==> config.mk <==
export PLATFORM = ihp-sg13g2
export DESIGN_NAME = ysyx_22040729_alu_seq_divider
export DESIGN_NICKNAME = d
export VERILOG_FILES = /design/src/rtl/ysyx_22040729_alu_seq_divider.sv
export SDC_FILE = /design/constraint.sdc
export NUM_CORES = 1
export LEC_CHECK = 0
export BUFFER_PORTS_ARGS = -buffer_cell sg13g2_buf_2
export CAP_MARGIN = 20
export CORE_AREA = 22 22 386 389
export CTS_CLUSTER_DIAMETER = 50
export DETAILED_ROUTE_END_ITERATION = 7
export DIE_AREA = 0 0 408 411
export GPL_TIMING_DRIVEN = 0
export HOLD_SLACK_MARGIN = 0.06
export PLACE_DENSITY = 0.54
export SETUP_SLACK_MARGIN = 0.02
export SLEW_MARGIN = 20
export SYNTH_ARGS = -nofsm -noshare
export SYNTH_HDL_FRONTEND = slang
export SYNTH_SLANG_ARGS = --single-unit
==> constraint.sdc <==
create_clock -name clk -period 8.9 [get_ports clk]
set_input_delay 1.335 -clock clk [delete_from_list [all_inputs] [get_ports clk]]
set_output_delay 1.335 -clock clk [all_outputs]
set_load 0.03 [all_outputs]
==> src/rtl/ysyx_22040729_alu_seq_divider.sv <==
// Multi-cycle radix-2 restoring divider for DIV/DIVU/REM/REMU and their W variants.
// One request is in flight at a time. Normal ops take one cycle per quotient bit.
// Divide-by-zero and signed overflow finish in a single cycle with RISC-V results.
//
// Ports:
//   clk, rst            rising-edge clock, asynchronous active-high reset
//   flush               synchronous abort of any in-flight op; beats out_ready/in_valid
//   in_valid/in_ready   request handshake; operands and flags sampled on accept only
//   dividend, divisor   source operands (low half only for word ops)
//   is_signed, is_word  operation select
//   out_valid/out_ready result handshake; results held stable until accepted
//   quotient, remainder sign-corrected results, sign-extended from the low half for word ops
module ysyx_22040729_alu_seq_divider #(
  parameter int unsigned DATA_WIDTH = 64
) (
  input  logic                  clk,
  input  logic                  rst,
  input  logic                  flush,
  input  logic                  in_valid,
  output logic                  in_ready,
  input  logic [DATA_WIDTH-1:0] dividend,
  input  logic [DATA_WIDTH-1:0] divisor,
  input  logic                  is_signed,
  input  logic                  is_word,
  output logic                  out_valid,
  input  logic                  out_ready,
  output logic [DATA_WIDTH-1:0] quotient,
  output logic [DATA_WIDTH-1:0] remainder
);

  localparam int unsigned Width = DATA_WIDTH;
  localparam int unsigned Half  = DATA_WIDTH / 2;
  localparam int unsigned CntW  = $clog2(DATA_WIDTH + 1);

  typedef enum logic [1:0] {StIdle, StCalc, StDone} state_e;

  state_e            state_q;
  logic [CntW-1:0]   cnt_q;
  logic [Width-1:0]  rem_q, quo_q, dsr_q;
  logic              q_neg_q, r_neg_q, word_q;

  function automatic logic [Width-1:0] sext_half(input logic [Half-1:0] v);
    return {{Half{v[Half-1]}}, v};
  endfunction

  // Operand preparation, evaluated on the accept cycle.
  logic [Width-1:0] a_ext, b_ext, a_mag, b_mag, min_val, sp_q, sp_r;
  logic             a_neg, b_neg, div_zero, sgn_ovf;

  always_comb begin
    a_ext = dividend;
    b_ext = divisor;
    if (is_word) begin
      a_ext = is_signed ? sext_half(dividend[Half-1:0]) : {{Half{1'b0}}, dividend[Half-1:0]};
      b_ext = is_signed ? sext_half(divisor[Half-1:0])  : {{Half{1'b0}}, divisor[Half-1:0]};
    end
    a_neg    = is_signed & a_ext[Width-1];
    b_neg    = is_signed & b_ext[Width-1];
    a_mag    = a_neg ? -a_ext : a_ext;
    b_mag    = b_neg ? -b_ext : b_ext;
    // Most-negative value at the op width, already extended to full width.
    min_val  = is_word ? {{(Half + 1){1'b1}}, {(Half - 1){1'b0}}} : {1'b1, {(Width - 1){1'b0}}};
    div_zero = (b_ext == '0);
    sgn_ovf  = is_signed && (b_ext == '1) && (a_ext == min_val);
    sp_q     = div_zero ? '1 : a_ext;
    sp_r     = div_zero ? a_ext : '0;
    if (is_word) begin
      sp_q = sext_half(sp_q[Half-1:0]);
      sp_r = sext_half(sp_r[Half-1:0]);
    end
  end

  // One restoring step. The partial remainder is always below 2*divisor, so a
  // Width+1 bit subtraction with its top bit as sign is exact.
  logic [Width:0]   shifted, trial;
  logic [Width-1:0] rem_nx, quo_nx, q_fin, r_fin;

  always_comb begin
    shifted = {rem_q, quo_q[Width-1]};
    trial   = shifted - {1'b0, dsr_q};
    if (!trial[Width]) begin
      rem_nx = trial[Width-1:0];
      quo_nx = {quo_q[Width-2:0], 1'b1};
    end else begin
      rem_nx = shifted[Width-1:0];
      quo_nx = {quo_q[Width-2:0], 1'b0};
    end
    q_fin = q_neg_q ? -quo_nx : quo_nx;
    r_fin = r_neg_q ? -rem_nx : rem_nx;
    if (word_q) begin
      q_fin = sext_half(q_fin[Half-1:0]);
      r_fin = sext_half(r_fin[Half-1:0]);
    end
  end

  assign in_ready = (state_q == StIdle) && !rst;

  always_ff @(posedge clk or posedge rst) begin
    if (rst) begin
      state_q   <= StIdle;
      cnt_q     <= '0;
      rem_q     <= '0;
      quo_q     <= '0;
      dsr_q     <= '0;
      q_neg_q   <= 1'b0;
      r_neg_q   <= 1'b0;
      word_q    <= 1'b0;
      out_valid <= 1'b0;
      quotient  <= '0;
      remainder <= '0;
    end else if (flush) begin
      state_q   <= StIdle;
      out_valid <= 1'b0;
    end else begin
      unique case (state_q)
        StIdle: begin
          if (in_valid) begin
            word_q  <= is_word;
            q_neg_q <= a_neg ^ b_neg;
            r_neg_q <= a_neg;
            dsr_q   <= b_mag;
            rem_q   <= '0;
            // Word ops run only Half steps, so park the dividend in the upper half.
            quo_q   <= is_word ? (a_mag << Half) : a_mag;
            cnt_q   <= is_word ? CntW'(Half) : CntW'(Width);
            if (div_zero || sgn_ovf) begin
              state_q   <= StDone;
              out_valid <= 1'b1;
              quotient  <= sp_q;
              remainder <= sp_r;
            end else begin
              state_q <= StCalc;
            end
          end
        end
        StCalc: begin
          rem_q <= rem_nx;
          quo_q <= quo_nx;
          cnt_q <= cnt_q - CntW'(1);
          if (cnt_q == CntW'(1)) begin
            state_q   <= StDone;
            out_valid <= 1'b1;
            quotient  <= q_fin;
            remainder <= r_fin;
          end
        end
        StDone: begin
          if (out_ready) begin
            state_q   <= StIdle;
            out_valid <= 1'b0;
          end
        end
        default: state_q <= StIdle;
      endcase
    end
  end

endmodule

Word level (Yosys, flattened, before mapping). Cells that the tools add are included.

Add/sub/neg operators: 6. Equal/unequal tests: 12. Multiplexer cells: 45. Bitwise operators: 4. Reductions and logical operators: 14.

Operators with widths (number): two-way mux 64 bit (24); case mux 64 bit (2 select lines) (4); negator 64 bit (4); subtractor 65 x 64 -> 65 bit (1); == test 64 bit (1); == test 64 bit (second input constant) (1); logical NOT 64 bit (1); two-way mux 63 bit (1); two-way mux 7 bit (2); case mux 7 bit (2 select lines) (1); two-way mux 2 bit (5); AND reduction 5 bit (2); inequality test 3 bit (second input constant) (3); AND reduction 3 bit (3); == test 7 x 1 -> 1 bit (second input constant) (1); subtractor 7 x 1 -> 7 bit (second input constant) (1); two-way mux 1 bit (6); case mux 2 bit (3 select lines) (1); inequality test 2 bit (second input constant) (2); nonzero test 4 bit (1); logical AND 1 bit (3); inequality test 3 x 2 -> 1 bit (second input constant) (1); case mux 1 bit (3 select lines) (1); AND 1 bit (2); 9 further kinds (9).

Bits in registers: 333. Input port bits: 135. Output and inout bits: 130. Logic and storage cells: 92.

Logic depth before layout (Yosys ltp). Gate-level depths: netlist of the first run.

Word-level depth: 10. Depth in mapped cells: 30.

Least setup slack after synthesis of the first run. Ideal clock, no wire load.

Path kind: in2reg. Start: input port dividend[1]. End: register quo_q[63]. Arrival time: 3938 ps. Data required time: 8772 ps. Slack: 4834 ps. Cell stages on the path: 23. Buffers on the path: 6. Cell sequence: buf_4 > nor4_1 > nand4_1 > nor4_2 > nand3_1 > buf_1 > or3_1 > nor2_1 > buf_4 > nand3b_1 > or2_1 > buf_4 > or2_1 > buf_4 > nor2_1 > nand4_1 > buf_4 > nor4_1 > a21oi_1 > nand2b_1 > a21oi_1 > a21oi_1 > o21ai_1.

Longest elaborated chain between the ends: 7.

Ends and longest elaborated chain: start, declared (RTL line 21) `input logic [DATA_WIDTH-1:0] dividend,`; two-way mux 64 bit (RTL line 54) `a_ext = is_signed ? sext_half(dividend[Half-1:0]) : {{Half{1'b0}}, dividend[Half-1:0]};`; two-way mux 64 bit (*) (RTL line 53) `if (is_word) begin`; negator 64 bit (*) (RTL line 59) `a_mag = a_neg ? -a_ext : a_ext;`; two-way mux 64 bit (*) (RTL line 59); two-way mux 64 bit (*) (RTL line 124) `quo_q <= is_word ? (a_mag << Half) : a_mag;`; two-way mux 64 bit (*) (RTL line 117) `if (in_valid) begin`; case mux 64 bit (2 select lines) (*) (RTL line 115) `unique case (state_q)`; end signal, assigned (RTL line 124); end signal, assigned (RTL line 138) `quo_q <= quo_nx;`; end, declared (RTL line 39) `logic [Width-1:0] rem_q, quo_q, dsr_q;`.

Mark *: on every way between the ends. The rest lies on a longest branch, timed or not. The select of a mux whose other input is x is not followed. A chain may end at the register's enable or synchronous reset.

Worst setup path after layout of the first run.
Start: input port divisor[0]. End: register remainder[54].

Longest elaborated chain between the ends: 8.

Ends and longest elaborated chain: start, declared (RTL line 22) `input logic [DATA_WIDTH-1:0] divisor,`; two-way mux 64 bit (RTL line 55) `b_ext = is_signed ? sext_half(divisor[Half-1:0]) : {{Half{1'b0}}, divisor[Half-1:0]};`; two-way mux 64 bit (*) (RTL line 53); logical NOT 64 bit / == test 64 bit (equally long branches) (RTL line 63, 64); two-way mux 64 bit / logical AND 1 bit (equally long branches) (RTL line 66, 64); two-way mux 64 bit / logical AND 1 bit (equally long branches) (RTL line 67, 64); two-way mux 64 bit / logical OR 1 bit (equally long branches) (RTL line 126) `if (div_zero || sgn_ovf) begin`; two-way mux 64 bit / inequality test 2 x 1 -> 1 bit (equally long branches); case mux 64 bit (2 select lines) / AND reduction 5 bit (equally long branches); end signal, assigned (RTL line 130) `remainder <= sp_r;`; end signal, assigned (RTL line 144) `remainder <= r_fin;`; end, declared (RTL line 28) `output logic [DATA_WIDTH-1:0] remainder`.

Marked as above.

==> report_table.html, run 1 <==
<table>
<tr><th>Metric</th><th>Value</th></tr>
<tr><th colspan="2">Status</th></tr>
<tr><td>Status</td><td>finished with violations</td></tr>
<tr><td>Violated checks</td><td>max-fanout violations</td></tr>
<tr><th colspan="2">Timing</th></tr>
<tr><td>Largest clock skew in the final design</td><td>0.02942 ns</td></tr>
<tr><td>Number of slew-limit violations in the final report</td><td>0</td></tr>
<tr><td>Max-fanout violation count</td><td>1</td></tr>
<tr><td>Final Hold Viols</td><td>0</td></tr>
<tr><td>Post-Route Setup TNS</td><td>0 ns</td></tr>
<tr><td>Highest Clock Rate</td><td>0.1779 GHz</td></tr>
<tr><td>Setup repair after global routing missed its margin</td><td>no</td></tr>
<tr><td>Min Tclk post-route</td><td>5.622 ns</td></tr>
<tr><td>Crit share post-route</td><td>63.17%</td></tr>
<tr><td>Worst slew margin</td><td>76.01%</td></tr>
<tr><td>Measured slew at the worst slew-check pin</td><td>0.6014 ns</td></tr>
<tr><td>Final count of negative-setup-slack endpoints</td><td>0</td></tr>
<tr><th colspan="2">Critical path</th></tr>
<tr><td>Maximum fanout count along the critical path</td><td>8</td></tr>
<tr><td>Path depth of the worst reg2reg path</td><td>29</td></tr>
<tr><td>Worst Setup Start Kind</td><td>input port</td></tr>
<tr><td>Capture point of the worst reg-to-reg path</td><td>remainder[1]$_DFFE_PP0P_</td></tr>
<tr><td>Crit Path Category</td><td>in2reg</td></tr>
<tr><td>Req. time, crit path</td><td>9.11 ns</td></tr>
<tr><td>CP Capture Type</td><td>flip-flop</td></tr>
<tr><td>Crit path arrival time</td><td>5.83 ns</td></tr>
<tr><td>Startpoint of the worst-slack reg-to-reg timing path</td><td>rem_q[29]$_DFFE_PP0P_</td></tr>
<tr><td>Internal reg-to-reg setup slack</td><td>3.41 ns</td></tr>
<tr><td>Critical Path Sink</td><td>remainder[54]$_DFFE_PP0P_</td></tr>
<tr><td>Setup crit start</td><td>divisor[0]</td></tr>
<tr><th colspan="2">CTS</th></tr>
<tr><td>Number of sinks on the clock net</td><td>333</td></tr>
<tr><td>CTS Buffer Depth</td><td>3</td></tr>
<tr><td>Clock tree from TritonCTS</td><td>done</td></tr>
<tr><td># hold bufs at CTS</td><td>0</td></tr>
<tr><td>Reg clk slew, reported paths</td><td>0.02 ns</td></tr>
<tr><td>Post-CTS Setup Repair Bufs</td><td>0</td></tr>
<tr><td>Clock insertion delay at the later pin of the skew report</td><td>0.35 ns</td></tr>
<tr><td>Cts bufs inserted</td><td>87</td></tr>
<tr><td>Post-CTS resize count</td><td>0</td></tr>
<tr><td>Library cell used as clock root buffer</td><td>sg13g2_buf_16</td></tr>
<tr><td>Maximum level of the CTS H-tree</td><td>4</td></tr>
<tr><th colspan="2">Global route</th></tr>
<tr><td>Global-route usage over all layers</td><td>14.36%</td></tr>
<tr><td>Number of antenna violations at the first check in global routing</td><td>2</td></tr>
<tr><td>Via count of the first global-routing pass</td><td>31674</td></tr>
<tr><td>Global-route wire length before repair</td><td>265000 um</td></tr>
<tr><td>Residual overflow from global routing</td><td>0</td></tr>
<tr><td>Pin count of the biggest net entering global routing</td><td>17</td></tr>
<tr><th colspan="2">Placed design</th></tr>
<tr><td>Weighted congestion reported at the end of routability-driven placement</td><td>0.5735</td></tr>
<tr><td>HPWL reported at the end of detailed placement</td><td>159500 um</td></tr>
<tr><td>Cells after DPL</td><td>4610</td></tr>
<tr><td>Count of buffers from port buffering</td><td>206</td></tr>
<tr><th colspan="2">Synthesis</th></tr>
<tr><td>Share of the synthesized area in the top cell type</td><td>31.10%</td></tr>
<tr><td>Cell count after synthesis</td><td>4134</td></tr>
<tr><td>Top_reg_cell synth</td><td>sg13g2_dfrbpq_1</td></tr>
<tr><td>Synth Cell Area</td><td>52450 um2</td></tr>
<tr><td>Sequential-to-total area share from yosys stat</td><td>31.10%</td></tr>
<tr><td>Cell variety after synth</td><td>38</td></tr>
<tr><td>Ranking of synthesized cells by area</td><td>sg13g2_dfrbpq_1, sg13g2_o21ai_1, sg13g2_nand2_1, sg13g2_xnor2_1, sg13g2_buf_1</td></tr>
<tr><td>Post-Synthesis Net Count</td><td>4269</td></tr>
<tr><td>Yosys Warn Count</td><td>1</td></tr>
<tr><td>Post-synthesis register bit count</td><td>333</td></tr>
<tr><td>Synthesized area per cell</td><td>12.69 um2</td></tr>
<tr><td>Biggest area consumer among synthesized cells</td><td>sg13g2_dfrbpq_1</td></tr>
<tr><th colspan="2">Floorplanning</th></tr>
<tr><td>Area of the core</td><td>132000 um2</td></tr>
<tr><td>Row count</td><td>96</td></tr>
<tr><td>Vertical extent of the die</td><td>411 um</td></tr>
<tr><td>Die W</td><td>408 um</td></tr>
<tr><td>Die area</td><td>167700 um2</td></tr>
<tr><td>Starting Density</td><td>39.73%</td></tr>
<tr><td>Top Ports</td><td>265</td></tr>
<tr><td>Number of tap cells inserted</td><td>0</td></tr>
<tr><th colspan="2">Final layout</th></tr>
<tr><td>Filler instances</td><td>8289</td></tr>
<tr><td>Area taken by multi-input logic gates</td><td>30390 um2</td></tr>
<tr><td>Share of final-layout standard cells stronger than drive strength 1</td><td>11.30%</td></tr>
<tr><td>ANT cells</td><td>0</td></tr>
<tr><td>Most frequent cells in the layout</td><td>sg13g2_buf_1, sg13g2_o21ai_1, sg13g2_nand2_1, sg13g2_dfrbpq_1, sg13g2_buf_2</td></tr>
<tr><td>Most common library cell in the layout ignoring fill and taps</td><td>sg13g2_buf_1</td></tr>
<tr><td>Post-layout net count</td><td>4834</td></tr>
<tr><td>Total area of sequential cells</td><td>16310 um2</td></tr>
<tr><td>Finished Layout Cells</td><td>4754</td></tr>
<tr><td>Syn-to-layout area delta</td><td>17.12%</td></tr>
<tr><th colspan="2">Power and ir drop</th></tr>
<tr><td>Total power per unit cell area</td><td>147.2 nW/um2</td></tr>
<tr><td>Maximum ir drop on the vdd rail</td><td>5544 uV</td></tr>
<tr><td>Leak</td><td>4725 nW</td></tr>
<tr><th colspan="2">Detailed routing</th></tr>
<tr><td>First-pass detailed-route iteration total</td><td>5</td></tr>
<tr><td>Number of DRC markers in iteration 0</td><td>2553</td></tr>
<tr><td>Final antenna-violating net count</td><td>0</td></tr>
<tr><td>Mean number of vias per cell</td><td>6.806</td></tr>
<tr><td>Vias</td><td>32355</td></tr>
<tr><td>Wirelength, routed</td><td>189600 um</td></tr>
<tr><td>Residual DRC</td><td>0</td></tr>
<tr><td>Average wire per cell in the routed design</td><td>39.89 um</td></tr>
<tr><th colspan="2">Hold path</th></tr>
<tr><td>Classification of the worst-slack hold path</td><td>reg2reg</td></tr>
<tr><th colspan="2">Run</th></tr>
<tr><td>Count of max-cap constraint violations</td><td>0</td></tr>
</table>
==> area by class of cell <==
type	instances	area share [%]
clock buffer	115	8.031
clock inverter	29	0.3515
timing repair buffer	476	6.232
sequential	333	26.56
multi-input combinational	3063	49.48
buffer	567	7.839
inverter	171	1.515
==> kinds of logic (layout without fill, tap and decap cells) <==
family / after synthesis / in the layout / share of synthesized area [%]
buf+inv: 738 / 1358 / 10.96
mux: 37 / 37 / 1.280
compound gates: 1071 / 1071 / 20.39
flops: 333 / 333 / 31.10
xor+xnor: 321 / 321 / 8.884
simple gates: 1634 / 1634 / 27.39
==> registers in the layout, summed over array words and instances, names as in the netlist <==
signal,count
cnt_q,7
word_q,1
r_neg_q,1
remainder,64
quo_q,64
state_q,2
q_neg_q,1
quotient,64
out_valid,1
rem_q,64
dsr_q,64
==> synthesized netlist by cell type (9+ instances only) <==
| library cell | count |
|---|---|
| sg13g2_dfrbpq_1 | 333 |
| sg13g2_buf_1 | 411 |
| sg13g2_buf_8 | 9 |
| sg13g2_nor4_1 | 70 |
| sg13g2_nor2b_1 | 122 |
| sg13g2_buf_2 | 100 |
| sg13g2_a22oi_1 | 157 |
| sg13g2_mux2_1 | 37 |
| sg13g2_nand3_1 | 88 |
| sg13g2_or3_1 | 28 |
| sg13g2_and3_1 | 24 |
| sg13g2_a221oi_1 | 84 |
| sg13g2_o21ai_1 | 531 |
| sg13g2_nand2_1 | 473 |
| sg13g2_xor2_1 | 92 |
| sg13g2_or2_1 | 71 |
| sg13g2_and2_1 | 64 |
| sg13g2_nand3b_1 | 13 |
| sg13g2_buf_4 | 46 |
| sg13g2_or4_1 | 19 |
| sg13g2_xnor2_1 | 229 |
| sg13g2_nor3_1 | 120 |
| sg13g2_a21o_1 | 63 |
| sg13g2_nor4_2 | 11 |
| sg13g2_and4_1 | 16 |
| sg13g2_inv_1 | 171 |
| sg13g2_a21oi_1 | 234 |
| sg13g2_nor2_1 | 286 |
| sg13g2_nand4_1 | 76 |
| sg13g2_nand2_2 | 19 |
| sg13g2_nand2b_1 | 124 |
==> through the flow <==
| stage | instance area [um2] | hold WS, ns | util, % | total power [W] | setup slack [ns] |
|---|---|---|---|---|---|
| detailed placement | 56280 | 0.2749 | 42.63 | 0.006469 | 3.049 |
| global placement | 54320 | 0.2716 | 41.14 | 0.006408 | -1.424 |
| floorplan | 52450 | 0.2711 | - | 0.005332 | 1.747 |
| finish | 61430 | 0.2791 | 46.53 | 0.009040 | 3.278 |
| global route | 61430 | 0.2965 | 46.53 | 0.009422 | 3.071 |
| CTS | 61430 | 0.2817 | 46.53 | 0.008957 | 3.428 |
==> worst min path at each step <==
| stage | from | to | slack [ns] | cells past startpoint |
|---|---|---|---|---|
| 6_report | quotient[4]$_DFFE_PP0P_ | quotient[4]$_DFFE_PP0P_ | 0.28 | 2 |
| 5_1_grt | quotient[25]$_DFFE_PP0P_ | quotient[25]$_DFFE_PP0P_ | 0.30 | 2 |
| 4_1_cts | quotient[7]$_DFFE_PP0P_ | quotient[7]$_DFFE_PP0P_ | 0.28 | 2 |
| 3_5_place_dp | quotient[7]$_DFFE_PP0P_ | quotient[7]$_DFFE_PP0P_ | 0.27 | 2 |
| 3_3_place_gp | remainder[7]$_DFFE_PP0P_ | remainder[7]$_DFFE_PP0P_ | 0.27 | 2 |
| 2_1_floorplan | cnt_q[4]$_DFFE_PP0P_ | cnt_q[4]$_DFFE_PP0P_ | 0.27 | 2 |
==> critical path: stages <==
cell	delay [ns]
sg13g2_buf_2	0.16
sg13g2_or4_1	0.23
sg13g2_buf_1	0.09
sg13g2_nor4_2	0.19
sg13g2_nand4_1	0.22
sg13g2_nor4_1	0.19
sg13g2_nand2b_1	0.09
sg13g2_buf_2	0.11
sg13g2_nor2b_1	0.13
sg13g2_nand3_1	0.20
sg13g2_nor2_1	0.24
sg13g2_and2_1	0.14
sg13g2_buf_1	0.11
sg13g2_nand4_1	0.10
sg13g2_buf_2	0.16
sg13g2_nor2_1	0.13
sg13g2_nor3_1	0.12
sg13g2_nor3_2	0.42
sg13g2_buf_4	0.24
sg13g2_buf_1	0.33
sg13g2_nand4_1	0.50
sg13g2_a221oi_1	0.28
sg13g2_a22oi_1	0.10
==> power breakdown <==
| part | internal, W | switching [W] |
|---|---|---|
| logic | 0.00128 | 0.00232 |
| registers | 0.00278 | 0.000173 |
| clock network | 0.00178 | 0.000702 |
| total | 0.00584 | 0.00319 |
==> layer usage <==
layer   GRT usage (%)  wire length, um  up-vias
Metal3          26.53            96380     1344
Metal2          29.96            80420    15482
Metal4         0.8144            10990       87
Metal1              -                -    15442
Metal5         0.3605             1826        -
Note: power is estimated with default switching activity, not from simulation.
==> inputs of run 2 (changes only) <==
ABC_AREA = 1   (was default)
CORE_AREA = 22 22 367 370   (was 22 22 386 389)
DIE_AREA = 0 0 389 392   (was 0 0 408 411)
clock period = 5.5 ns   (was 8.9 ns; I/O delays follow)
==> run 2 against run 1 <==
Net effect:
- the flow finishes with violations (max-fanout violations, negative setup slack)
- first-iteration DRC count fell by 13%
- routed wire length fell by 10%
- flip-flop and latch count did not move
- non-clock buffer count fell by 267
- sequential share of layout area rose by 1.8 points
- synthesized cell count decreased by 5.4%
- hold slack improved by 0.0031 ns
- combinational power is 47% higher
- critical endpoint is now quotient[55]$_DFFE_PP0P_
- largest cell class unchanged
==> report_table.html, run 2 <==
<table>
<tr><th>Metric</th><th>Value</th></tr>
<tr><th colspan="2">Synthesis</th></tr>
<tr><td>Yosys Warn Count</td><td>1 (unchanged)</td></tr>
<tr><td>Synthesized area per cell</td><td>12.07 um2 (was 12.69 um2)</td></tr>
<tr><td>Post-Synthesis Net Count</td><td>4044 (was 4269)</td></tr>
<tr><td>Post-synthesis register bit count</td><td>333 (unchanged)</td></tr>
<tr><td>Xor and xnor fraction of the mapped netlist area</td><td>5.940% (was 8.884%)</td></tr>
<tr><td>Compound-gate portion of the synthesized area</td><td>18.13% (was 20.39%)</td></tr>
<tr><td>Cell with the most instances after synthesis</td><td>sg13g2_nand2_1 (was sg13g2_o21ai_1)</td></tr>
<tr><td>Synth Cell Area</td><td>47170 um2 (was 52450 um2)</td></tr>
<tr><td>Share of synthesized area spent on multiplexers</td><td>0.1154% (was 1.280%)</td></tr>
<tr><td>Top_reg_cell synth</td><td>sg13g2_dfrbpq_1 (unchanged)</td></tr>
<tr><td>Cell count after synthesis</td><td>3909 (was 4134)</td></tr>
<tr><td>Most numerous cell types in the synthesized netlist</td><td>sg13g2_nand2_1, sg13g2_inv_1, sg13g2_nor2_1 (was sg13g2_o21ai_1, sg13g2_nand2_1, sg13g2_buf_1)</td></tr>
<tr><td>Dominant combinational cell family by area after synthesis</td><td>simple AND/OR/NAND/NOR gates (unchanged)</td></tr>
<tr><td>Sequential-to-total area share from yosys stat</td><td>34.59% (was 31.10%)</td></tr>
<tr><td>Biggest area consumer among synthesized cells</td><td>sg13g2_dfrbpq_1 (unchanged)</td></tr>
<tr><td>Ranking of synthesized cells by area</td><td>sg13g2_dfrbpq_1, sg13g2_nand2_1, sg13g2_nor2_1, sg13g2_a21oi_1, sg13g2_o21ai_1 (was sg13g2_dfrbpq_1, sg13g2_o21ai_1, sg13g2_nand2_1, sg13g2_xnor2_1, sg13g2_buf_1)</td></tr>
<tr><td>Fraction of the mapped netlist area in simple logic gates</td><td>29.58% (was 27.39%)</td></tr>
<tr><td>Share of the synthesized area in the top cell type</td><td>34.59% (was 31.10%)</td></tr>
<tr><td>Cell variety after synth</td><td>40 (was 38)</td></tr>
<tr><th colspan="2">Timing</th></tr>
<tr><td>Min Tclk post-route</td><td>5.614 ns</td></tr>
<tr><td>Number of slew-limit violations in the final report</td><td>0 (unchanged)</td></tr>
<tr><td>Crit share post-route</td><td>102.1%</td></tr>
<tr><td>Final count of negative-setup-slack endpoints</td><td>54 (was 0)</td></tr>
<tr><td>Measured slew at the worst slew-check pin</td><td>0.7005 ns (was 0.6014 ns)</td></tr>
<tr><td>Largest clock skew in the final design</td><td>0.01433 ns (was 0.02942 ns)</td></tr>
<tr><td>Max-fanout violation count</td><td>1 (unchanged)</td></tr>
<tr><td>Post-route worst setup slack</td><td>-0.1140 ns (was 3.278 ns)</td></tr>
<tr><td>Worst slew margin</td><td>72.06% (was 76.01%)</td></tr>
<tr><td>Highest Clock Rate</td><td>0.1781 GHz</td></tr>
<tr><td>Setup repair after global routing missed its margin</td><td>yes (was no)</td></tr>
<tr><td>Post-Route Setup TNS</td><td>-2.218 ns (was 0 ns)</td></tr>
<tr><td>Final Hold Viols</td><td>0 (unchanged)</td></tr>
<tr><th colspan="2">Critical path</th></tr>
<tr><td>Crit path arrival time</td><td>5.82 ns (was 5.83 ns)</td></tr>
<tr><td>Family with the most delay on the worst path</td><td>simple AND/OR/NAND/NOR gates (unchanged)</td></tr>
<tr><td>Top cell by count, worst path</td><td>sg13g2_nand2_2</td></tr>
<tr><td>Req. time, crit path</td><td>5.70 ns (was 9.11 ns)</td></tr>
<tr><td>Worst Setup Start Kind</td><td>input port (unchanged)</td></tr>
<tr><td>Maximum fanout count along the critical path</td><td>8 (unchanged)</td></tr>
<tr><td>Crit Path Category</td><td>in2reg (unchanged)</td></tr>
<tr><td>CP Capture Type</td><td>flip-flop (unchanged)</td></tr>
<tr><td>Internal reg-to-reg setup slack</td><td>0.03 ns (was 3.41 ns)</td></tr>
<tr><td>Setup crit start</td><td>divisor[0] (unchanged)</td></tr>
<tr><td>Buffers and inverters on the worst path</td><td>13 (was 7)</td></tr>
<tr><td>Cell with the biggest individual delay on the critical path</td><td>sg13g2_nand4_1 (unchanged)</td></tr>
<tr><td>CP max stage delay</td><td>0.20 ns (was 0.50 ns)</td></tr>
<tr><td>Number of cells on the critical path</td><td>57 (was 23)</td></tr>
<tr><td>Capture point of the worst reg-to-reg path</td><td>remainder[50]$_DFFE_PP0P_ (was remainder[1]$_DFFE_PP0P_)</td></tr>
<tr><td>Path depth of the worst reg2reg path</td><td>56 (was 29)</td></tr>
<tr><td>Startpoint of the worst-slack reg-to-reg timing path</td><td>dsr_q[1]$_DFFE_PP0P_ (was rem_q[29]$_DFFE_PP0P_)</td></tr>
<tr><th colspan="2">Floorplanning</th></tr>
<tr><td>Starting Density</td><td>39.79% (was 39.73%)</td></tr>
<tr><td>Number of tap cells inserted</td><td>0 (unchanged)</td></tr>
<tr><td>Top Ports</td><td>265 (unchanged)</td></tr>
<tr><td>Row count</td><td>91 (was 96)</td></tr>
<tr><td>Area of the core</td><td>118500 um2 (was 132000 um2)</td></tr>
<tr><td>Die W</td><td>389 um (was 408 um)</td></tr>
<tr><td>Die area</td><td>152500 um2 (was 167700 um2)</td></tr>
<tr><td>Vertical extent of the die</td><td>392 um (was 411 um)</td></tr>
<tr><th colspan="2">Detailed routing</th></tr>
<tr><td>Vias</td><td>29247 (was 32355)</td></tr>
<tr><td>Residual DRC</td><td>0 (unchanged)</td></tr>
<tr><td>Mean number of vias per cell</td><td>6.391 (was 6.806)</td></tr>
<tr><td>Number of DRC markers in iteration 0</td><td>2226 (was 2553)</td></tr>
<tr><td>Average wire per cell in the routed design</td><td>37.21 um (was 39.89 um)</td></tr>
<tr><td>Final antenna-violating net count</td><td>0 (unchanged)</td></tr>
<tr><td>Wirelength, routed</td><td>170300 um (was 189600 um)</td></tr>
<tr><td>First-pass detailed-route iteration total</td><td>5 (unchanged)</td></tr>
<tr><th colspan="2">CTS</th></tr>
<tr><td># hold bufs at CTS</td><td>0 (unchanged)</td></tr>
<tr><td>Cts bufs inserted</td><td>90 (was 87)</td></tr>
<tr><td>CTS Buffer Depth</td><td>3 (unchanged)</td></tr>
<tr><td>Maximum level of the CTS H-tree</td><td>4 (unchanged)</td></tr>
<tr><td>Library cell used as clock root buffer</td><td>sg13g2_buf_16 (unchanged)</td></tr>
<tr><td>Clock insertion delay at the later pin of the skew report</td><td>0.35 ns (about the same)</td></tr>
<tr><td>Clock tree from TritonCTS</td><td>done (unchanged)</td></tr>
<tr><td>Reg clk slew, reported paths</td><td>0.02 ns (about the same)</td></tr>
<tr><td>Number of sinks on the clock net</td><td>333 (unchanged)</td></tr>
<tr><th colspan="2">Hold path</th></tr>
<tr><td>Classification of the worst-slack hold path</td><td>reg2reg (unchanged)</td></tr>
<tr><td>Worst hold path cell count</td><td>2 (unchanged)</td></tr>
<tr><td>Worst hold start</td><td>quotient[46]$_DFFE_PP0P_ (was quotient[4]$_DFFE_PP0P_)</td></tr>
<tr><td>Endpoint of the worst hold-timing path</td><td>quotient[46]$_DFFE_PP0P_ (was quotient[4]$_DFFE_PP0P_)</td></tr>
<tr><th colspan="2">Global route</th></tr>
<tr><td>Pin count of the biggest net entering global routing</td><td>17 (unchanged)</td></tr>
<tr><td>Number of antenna violations at the first check in global routing</td><td>2 (unchanged)</td></tr>
<tr><td>Global-route usage over all layers</td><td>14.20% (was 14.36%)</td></tr>
<tr><td>Via count of the first global-routing pass</td><td>28346 (was 31674)</td></tr>
<tr><td>Residual overflow from global routing</td><td>0 (unchanged)</td></tr>
<tr><td>Global-route wire length before repair</td><td>236200 um (was 265000 um)</td></tr>
<tr><th colspan="2">Placed design</th></tr>
<tr><td>HPWL reported at the end of detailed placement</td><td>143400 um (was 159500 um)</td></tr>
<tr><td>Weighted congestion reported at the end of routability-driven placement</td><td>0.5650 (was 0.5735)</td></tr>
<tr><td>Count of buffers from port buffering</td><td>253 (was 206)</td></tr>
<tr><td>Area post-placement</td><td>51080 um2 (was 56280 um2)</td></tr>
<tr><th colspan="2">Power and ir drop</th></tr>
<tr><td>Maximum ir drop on the vdd rail</td><td>7787 uV (was 5544 uV)</td></tr>
<tr><td>Switch Pwr</td><td>0.005105 W (was 0.003193 W)</td></tr>
<tr><td>Proportion of total power due to net switching</td><td>35.61% (was 35.32%)</td></tr>
<tr><td>Internal power</td><td>0.009228 W (was 0.005842 W)</td></tr>
<tr><td>Portion of total power attributed to the clock network</td><td>28.4% (was 27.5%)</td></tr>
<tr><td>Total power per unit cell area</td><td>248.9 nW/um2 (was 147.2 nW/um2)</td></tr>
<tr><td>Leak</td><td>4109 nW (was 4725 nW)</td></tr>
<tr><td>Part of the total power dissipated in sequential elements</td><td>34.5% (was 32.7%)</td></tr>
<tr><td>Share of power burned in combinational logic</td><td>37.1% (was 39.8%)</td></tr>
<tr><th colspan="2">Final layout</th></tr>
<tr><td>Core Util, Final</td><td>48.59% (was 46.53%)</td></tr>
<tr><td>Area taken by multi-input logic gates</td><td>25560 um2 (was 30390 um2)</td></tr>
<tr><td>Total area of sequential cells</td><td>16310 um2 (unchanged)</td></tr>
<tr><td>Share of final-layout standard cells stronger than drive strength 1</td><td>14.79% (was 11.30%)</td></tr>
<tr><td>Most frequent cells in the layout</td><td>sg13g2_nand2_1, sg13g2_inv_1, sg13g2_nor2_1, sg13g2_buf_1, sg13g2_a21oi_1 (was sg13g2_buf_1, sg13g2_o21ai_1, sg13g2_nand2_1, sg13g2_dfrbpq_1, sg13g2_buf_2)</td></tr>
<tr><td>Syn-to-layout area delta</td><td>22.12% (was 17.12%)</td></tr>
<tr><td>ANT cells</td><td>0 (unchanged)</td></tr>
<tr><td>Filler instances</td><td>7444 (was 8289)</td></tr>
<tr><td>Most common library cell in the layout ignoring fill and taps</td><td>sg13g2_nand2_1 (was sg13g2_buf_1)</td></tr>
<tr><td>Area of all placed cells without fillers</td><td>57600 um2 (was 61430 um2)</td></tr>
<tr><td>Post-layout net count</td><td>4653 (was 4834)</td></tr>
<tr><th colspan="2">Run</th></tr>
<tr><td>Count of max-cap constraint violations</td><td>0 (unchanged)</td></tr>
<tr><th colspan="2">Status</th></tr>
<tr><td>Status</td><td>finished with violations (unchanged)</td></tr>
<tr><td>Violated checks</td><td>max-fanout violations, negative setup slack (was max-fanout violations)</td></tr>
</table>
[run 2: cell types whose count changed after synthesis, sizes merged, moves of 156 or more]
| cell | change |
|---|---|
| a21oi | +156 |
| buf | -308 |
| inv | +349 |
| nand2 | +207 |
| nor2 | +230 |
| o21ai | -203 |
[run 2: tightest hold or removal path, stage by stage, from the launching register on]
cell and delay, ns:
sg13g2_dfrbpq_1 0.17, sg13g2_nand2_1 0.04, sg13g2_o21ai_1 0.04
[run 2: final cells by class]
cell class	instances	share of cell area [%]
Multi-Input combinational cell	2797	44.38
Clock buffer	117	8.684
Clock inverter	33	0.4441
Inverter	520	5.084
Timing Repair Buffer	517	8.341
Sequential cell	333	28.32
Buffer	259	4.744
[run 2: cells by family after synthesis]
logic type                count (synthesis)
and+or+nand+nor                        1715
AOI/OAI and AO/OA                       886
buffers and inverters                   779
xor gates and xnor gates                193
muxes                                     3
DFF                                     333
[run 2: metal layers]
layer   wire (um)  vias to the layer above  GRT usage (%)
Metal5       1101                        -         0.1743
Metal1          -                    14203              -
Metal2      80710                    13719          34.12
Metal4      12460                       79         0.8110
Metal3      76010                     1246          22.88
[run 2: what timing repair did]
action	in CTS	in global routing
endpoints found under the setup margin	131	147
gates cloned	0	0
pin swaps	16	21
setup buffers	17	24
resized for setup	98	68
[run 2: worst max-delay path by stage]
| stage | endpoint | slack (ns) |
|---|---|---|
| finish | quotient[55]$_DFFE_PP0P_ | -0.11 |
| detailed placement | quotient[52]$_DFFE_PP0P_ | -1.30 |
| global route | quotient[56]$_DFFE_PP0P_ | -0.58 |
| floorplan | quotient[42]$_DFFE_PP0P_ | 0.77 |
| CTS | quotient[52]$_DFFE_PP0P_ | -0.13 |
| global placement | remainder[26]$_DFFE_PP0P_ | -0.42 |
[run 2: power groups by stage]
stage | Sequential [W] | Clock (W) | Combinational (W)
after floorplan | 0.00523 | 0 | 0.00286
after global placement | 0.00501 | 0 | 0.00481
after detailed placement | 0.00496 | 0 | 0.00507
after CTS | 0.00494 | 0.00407 | 0.00518
after global routing | 0.00502 | 0.00418 | 0.00579
final | 0.00495 | 0.00407 | 0.00531
[run 2: through the flow]
stage | setup slack [ns] | power (W) | hold slack (ns) | cells
final | -0.1140 | 0.01434 | 0.2822 | 4576
after global routing | -0.5812 | 0.01499 | 0.2998 | 4576
after CTS | -0.1275 | 0.01419 | 0.2865 | 4552
after detailed placement | -1.300 | 0.01003 | 0.2796 | 4385
after global placement | -0.4241 | 0.009817 | 0.2774 | 4162
after floorplan | 0.7659 | 0.008094 | 0.2679 | 3909
==> inputs of run 3 (changes only) <==
SKIP_LAST_GASP = 1   (was default)
==> run 3 against run 2 <==
Net effect:
- the flow still finishes with violations (max-fanout violations, negative setup slack)
- total power shrank 0.36%
- via count rose by 0.74%
- critical path depth decreased by 2
- final cell count up 0.17%
- core utilization down 0.54 points
- die area unchanged
- non-clock buffer count grew 8
- clock-buffer cell count stayed put
- setup slack got worse by 0.18 ns
- cell area shrank 1.1%
- critical path type unchanged
==> report_table.html, run 3 (synthesis results as in run 2) <==
<table>
<tr><th>Metric</th><th>Value</th></tr>
<tr><th colspan="2">Status</th></tr>
<tr><td>Status</td><td>finished with violations (unchanged)</td></tr>
<tr><td>Violated checks</td><td>max-fanout violations, negative setup slack (unchanged)</td></tr>
<tr><th colspan="2">Timing</th></tr>
<tr><td>Max-fanout violation count</td><td>1 (unchanged)</td></tr>
<tr><td>Number of slew-limit violations in the final report</td><td>0 (unchanged)</td></tr>
<tr><td>Worst slew margin</td><td>71.42% (was 72.06%)</td></tr>
<tr><td>Setup repair after global routing missed its margin</td><td>yes (unchanged)</td></tr>
<tr><td>Crit share post-route</td><td>105.4% (was 102.1%)</td></tr>
<tr><td>Final count of negative-setup-slack endpoints</td><td>111 (was 54)</td></tr>
<tr><td>Measured slew at the worst slew-check pin</td><td>0.7167 ns (was 0.7005 ns)</td></tr>
<tr><td>Largest clock skew in the final design</td><td>0.01075 ns (was 0.01433 ns)</td></tr>
<tr><td>Min Tclk post-route</td><td>5.797 ns (was 5.614 ns)</td></tr>
<tr><td>Final Hold Viols</td><td>0 (unchanged)</td></tr>
<tr><td>Post-route worst setup slack</td><td>-0.2973 ns (was -0.1140 ns)</td></tr>
<tr><td>Highest Clock Rate</td><td>0.1725 GHz (was 0.1781 GHz)</td></tr>
<tr><td>Post-Route Setup TNS</td><td>-18.66 ns (was -2.218 ns)</td></tr>
<tr><th colspan="2">Detailed routing</th></tr>
<tr><td>Number of DRC markers in iteration 0</td><td>2357 (was 2226)</td></tr>
<tr><td>Vias</td><td>29464 (was 29247)</td></tr>
<tr><td>Metal3 wire len</td><td>75860 um (was 76010 um)</td></tr>
<tr><td>Final antenna-violating net count</td><td>0 (unchanged)</td></tr>
<tr><td>Wire length on Metal2</td><td>79840 um (was 80710 um)</td></tr>
<tr><td>First-pass detailed-route iteration total</td><td>7 (was 5)</td></tr>
<tr><td>Mean number of vias per cell</td><td>6.428 (was 6.391)</td></tr>
<tr><td>Residual DRC</td><td>0 (unchanged)</td></tr>
<tr><td>Metal4 Wirelength</td><td>13150 um (was 12460 um)</td></tr>
<tr><td>Average wire per cell in the routed design</td><td>37.11 um (was 37.21 um)</td></tr>
<tr><td>Wirelength, routed</td><td>170100 um (was 170300 um)</td></tr>
<tr><th colspan="2">CTS</th></tr>
<tr><td>Cts bufs inserted</td><td>90 (unchanged)</td></tr>
<tr><td>Clock insertion delay at the later pin of the skew report</td><td>0.34 ns (was 0.35 ns)</td></tr>
<tr><td>Maximum level of the CTS H-tree</td><td>4 (unchanged)</td></tr>
<tr><td>Library cell used as clock root buffer</td><td>sg13g2_buf_16 (unchanged)</td></tr>
<tr><td>CTS Buffer Depth</td><td>3 (unchanged)</td></tr>
<tr><td>Reg clk slew, reported paths</td><td>0.02 ns (about the same)</td></tr>
<tr><td># hold bufs at CTS</td><td>0 (unchanged)</td></tr>
<tr><td>Clock tree from TritonCTS</td><td>done (unchanged)</td></tr>
<tr><td>Number of sinks on the clock net</td><td>333 (unchanged)</td></tr>
<tr><th colspan="2">Placed design</th></tr>
<tr><td>Count of buffers from port buffering</td><td>253 (unchanged)</td></tr>
<tr><td>Setup slack after placement</td><td>-1.300 ns (unchanged)</td></tr>
<tr><td>HPWL reported at the end of detailed placement</td><td>143400 um (unchanged)</td></tr>
<tr><td>Weighted congestion reported at the end of routability-driven placement</td><td>0.5650 (unchanged)</td></tr>
<tr><td>Cells after DPL</td><td>4385 (unchanged)</td></tr>
<tr><th colspan="2">Global route</th></tr>
<tr><td>Global-route wire length before repair</td><td>236100 um (was 236200 um)</td></tr>
<tr><td>Pin count of the biggest net entering global routing</td><td>17 (unchanged)</td></tr>
<tr><td>Number of antenna violations at the first check in global routing</td><td>2 (unchanged)</td></tr>
<tr><td>Via count of the first global-routing pass</td><td>28353 (was 28346)</td></tr>
<tr><td>Residual overflow from global routing</td><td>0 (unchanged)</td></tr>
<tr><td>Global routing Metal2 resource utilization</td><td>33.90% (was 34.12%)</td></tr>
<tr><td>Global-route usage over all layers</td><td>14.19% (was 14.20%)</td></tr>
<tr><td>Grt Metal4 use</td><td>0.9407% (was 0.8110%)</td></tr>
<tr><td>Global-route Metal3 utilization</td><td>22.91% (was 22.88%)</td></tr>
<tr><td>Most congested layer reported by global routing</td><td>Metal2 (unchanged)</td></tr>
<tr><th colspan="2">Floorplanning</th></tr>
<tr><td>Starting Density</td><td>39.79% (unchanged)</td></tr>
<tr><td>Row count</td><td>91 (unchanged)</td></tr>
<tr><td>Vertical extent of the die</td><td>392 um (unchanged)</td></tr>
<tr><td>Die area</td><td>152500 um2 (unchanged)</td></tr>
<tr><td>Area of the core</td><td>118500 um2 (unchanged)</td></tr>
<tr><td>Die W</td><td>389 um (unchanged)</td></tr>
<tr><td>Number of tap cells inserted</td><td>0 (unchanged)</td></tr>
<tr><td>Top Ports</td><td>265 (unchanged)</td></tr>
<tr><th colspan="2">Critical path</th></tr>
<tr><td>Cell with the biggest individual delay on the critical path</td><td>sg13g2_nand4_1 (unchanged)</td></tr>
<tr><td>Worst Setup Start Kind</td><td>input port (unchanged)</td></tr>
<tr><td>Maximum fanout count along the critical path</td><td>8 (unchanged)</td></tr>
<tr><td>CP Capture Type</td><td>flip-flop (unchanged)</td></tr>
<tr><td>Path depth of the worst reg2reg path</td><td>62 (was 56)</td></tr>
<tr><td>Crit Path Category</td><td>in2reg (unchanged)</td></tr>
<tr><td>Internal reg-to-reg setup slack</td><td>-0.06 ns (was 0.03 ns)</td></tr>
<tr><td>Top cell by count, worst path</td><td>sg13g2_nand2_2 (unchanged)</td></tr>
<tr><td>Req. time, crit path</td><td>5.72 ns (was 5.70 ns)</td></tr>
<tr><td>CP max stage delay</td><td>0.21 ns (was 0.20 ns)</td></tr>
<tr><td>Crit path arrival time</td><td>6.01 ns (was 5.82 ns)</td></tr>
<tr><th colspan="2">Hold path</th></tr>
<tr><td>Classification of the worst-slack hold path</td><td>reg2reg (unchanged)</td></tr>
<tr><td>Worst hold path cell count</td><td>2 (unchanged)</td></tr>
<tr><th colspan="2">Run</th></tr>
<tr><td>Count of max-cap constraint violations</td><td>0 (unchanged)</td></tr>
<tr><th colspan="2">Final layout</th></tr>
<tr><td>ANT cells</td><td>0 (unchanged)</td></tr>
<tr><td>Most common library cell in the layout ignoring fill and taps</td><td>sg13g2_nand2_1 (unchanged)</td></tr>
<tr><td>Most frequent cells in the layout</td><td>sg13g2_nand2_1, sg13g2_inv_1, sg13g2_nor2_1, sg13g2_buf_1, sg13g2_a21oi_1 (unchanged)</td></tr>
<tr><td>Core Util, Final</td><td>48.05% (was 48.59%)</td></tr>
<tr><td>Finished Layout Cells</td><td>4584 (was 4576)</td></tr>
<tr><td>Share of final-layout standard cells stronger than drive strength 1</td><td>13.94% (was 14.79%)</td></tr>
<tr><td>Syn-to-layout area delta</td><td>20.76% (was 22.12%)</td></tr>
<tr><td>Post-layout net count</td><td>4661 (was 4653)</td></tr>
<tr><th colspan="2">Power and ir drop</th></tr>
<tr><td>Power, Total</td><td>0.01429 W (was 0.01434 W)</td></tr>
<tr><td>Total power per unit cell area</td><td>250.8 nW/um2 (was 248.9 nW/um2)</td></tr>
<tr><td>Maximum ir drop on the vdd rail</td><td>7742 uV (was 7787 uV)</td></tr>
<tr><td>Leak</td><td>4128 nW (was 4109 nW)</td></tr>
</table>
==> run 3: changes by cell type in the layout (fill, tap and decap cells not counted), sizes merged <==
| cell | delta |
|---|---|
| buf | +8 |
==> run 3: timing repair <==
| action | 4_1_cts | 5_1_grt |
|---|---|---|
| gates cloned | 0 | 0 |
| endpoints found under the setup margin | 131 | 151 |
| resized for setup | 20 | 46 |
| pin swaps | 9 | 20 |
| setup buffers | 17 | 32 |
==> run 3: final timing paths <==
| check | from | endpoint |
|---|---|---|
| setup / recovery | divisor[0] | remainder[14]$_DFFE_PP0P_ |
| hold reg to reg | quotient[46]$_DFFE_PP0P_ | quotient[46]$_DFFE_PP0P_ |
| setup reg to reg | quo_q[63]$_DFFE_PP0P_ | remainder[50]$_DFFE_PP0P_ |
| hold / removal | quotient[46]$_DFFE_PP0P_ | quotient[46]$_DFFE_PP0P_ |
| min in group asynchronous | rst | quotient[3]$_DFFE_PP0P_ |
| max in group asynchronous | rst | quotient[11]$_DFFE_PP0P_ |
==> run 3: area by class of cell <==
type                    instances  area [um2]
fillers                      7496       61590
clock inverters                33       255.8
inverters                     520        2899
repair buffers                525        4447
clock buffers                 117        5002
flip-flops and latches        333       16310
plain buffers                 259        2613
multi-input cells            2797       25430
==> run 3: through the flow <==
stage | hold WS (ns) | cell area, um2
2_1_floorplan | 0.2679 | 47170
3_3_place_gp | 0.2774 | 49470
3_5_place_dp | 0.2796 | 51080
4_1_cts | 0.2867 | 56530
5_1_grt | 0.2998 | 56960
6_report | 0.2829 | 56960
==> run 3: routing by layer <==
metal / up-vias / part of all wire, %
Metal1: 14218 / -
Metal2: 13835 / 47
Metal3: 1322 / 45
Metal4: 89 / 7.7
Metal5: - / 0.75
==> run 3: worst max-delay path: cells and delay by family <==
kind,cells,cell delay [ns]
buf+inv,12,1.22
compound gates,7,0.68
simple gates,36,3.23
==> run 3: power breakdown <==
part / switching [W] / internal (W)
clock network: 0.00114 / 0.00293
registers: 0.000401 / 0.00454
logic: 0.00355 / 0.00172
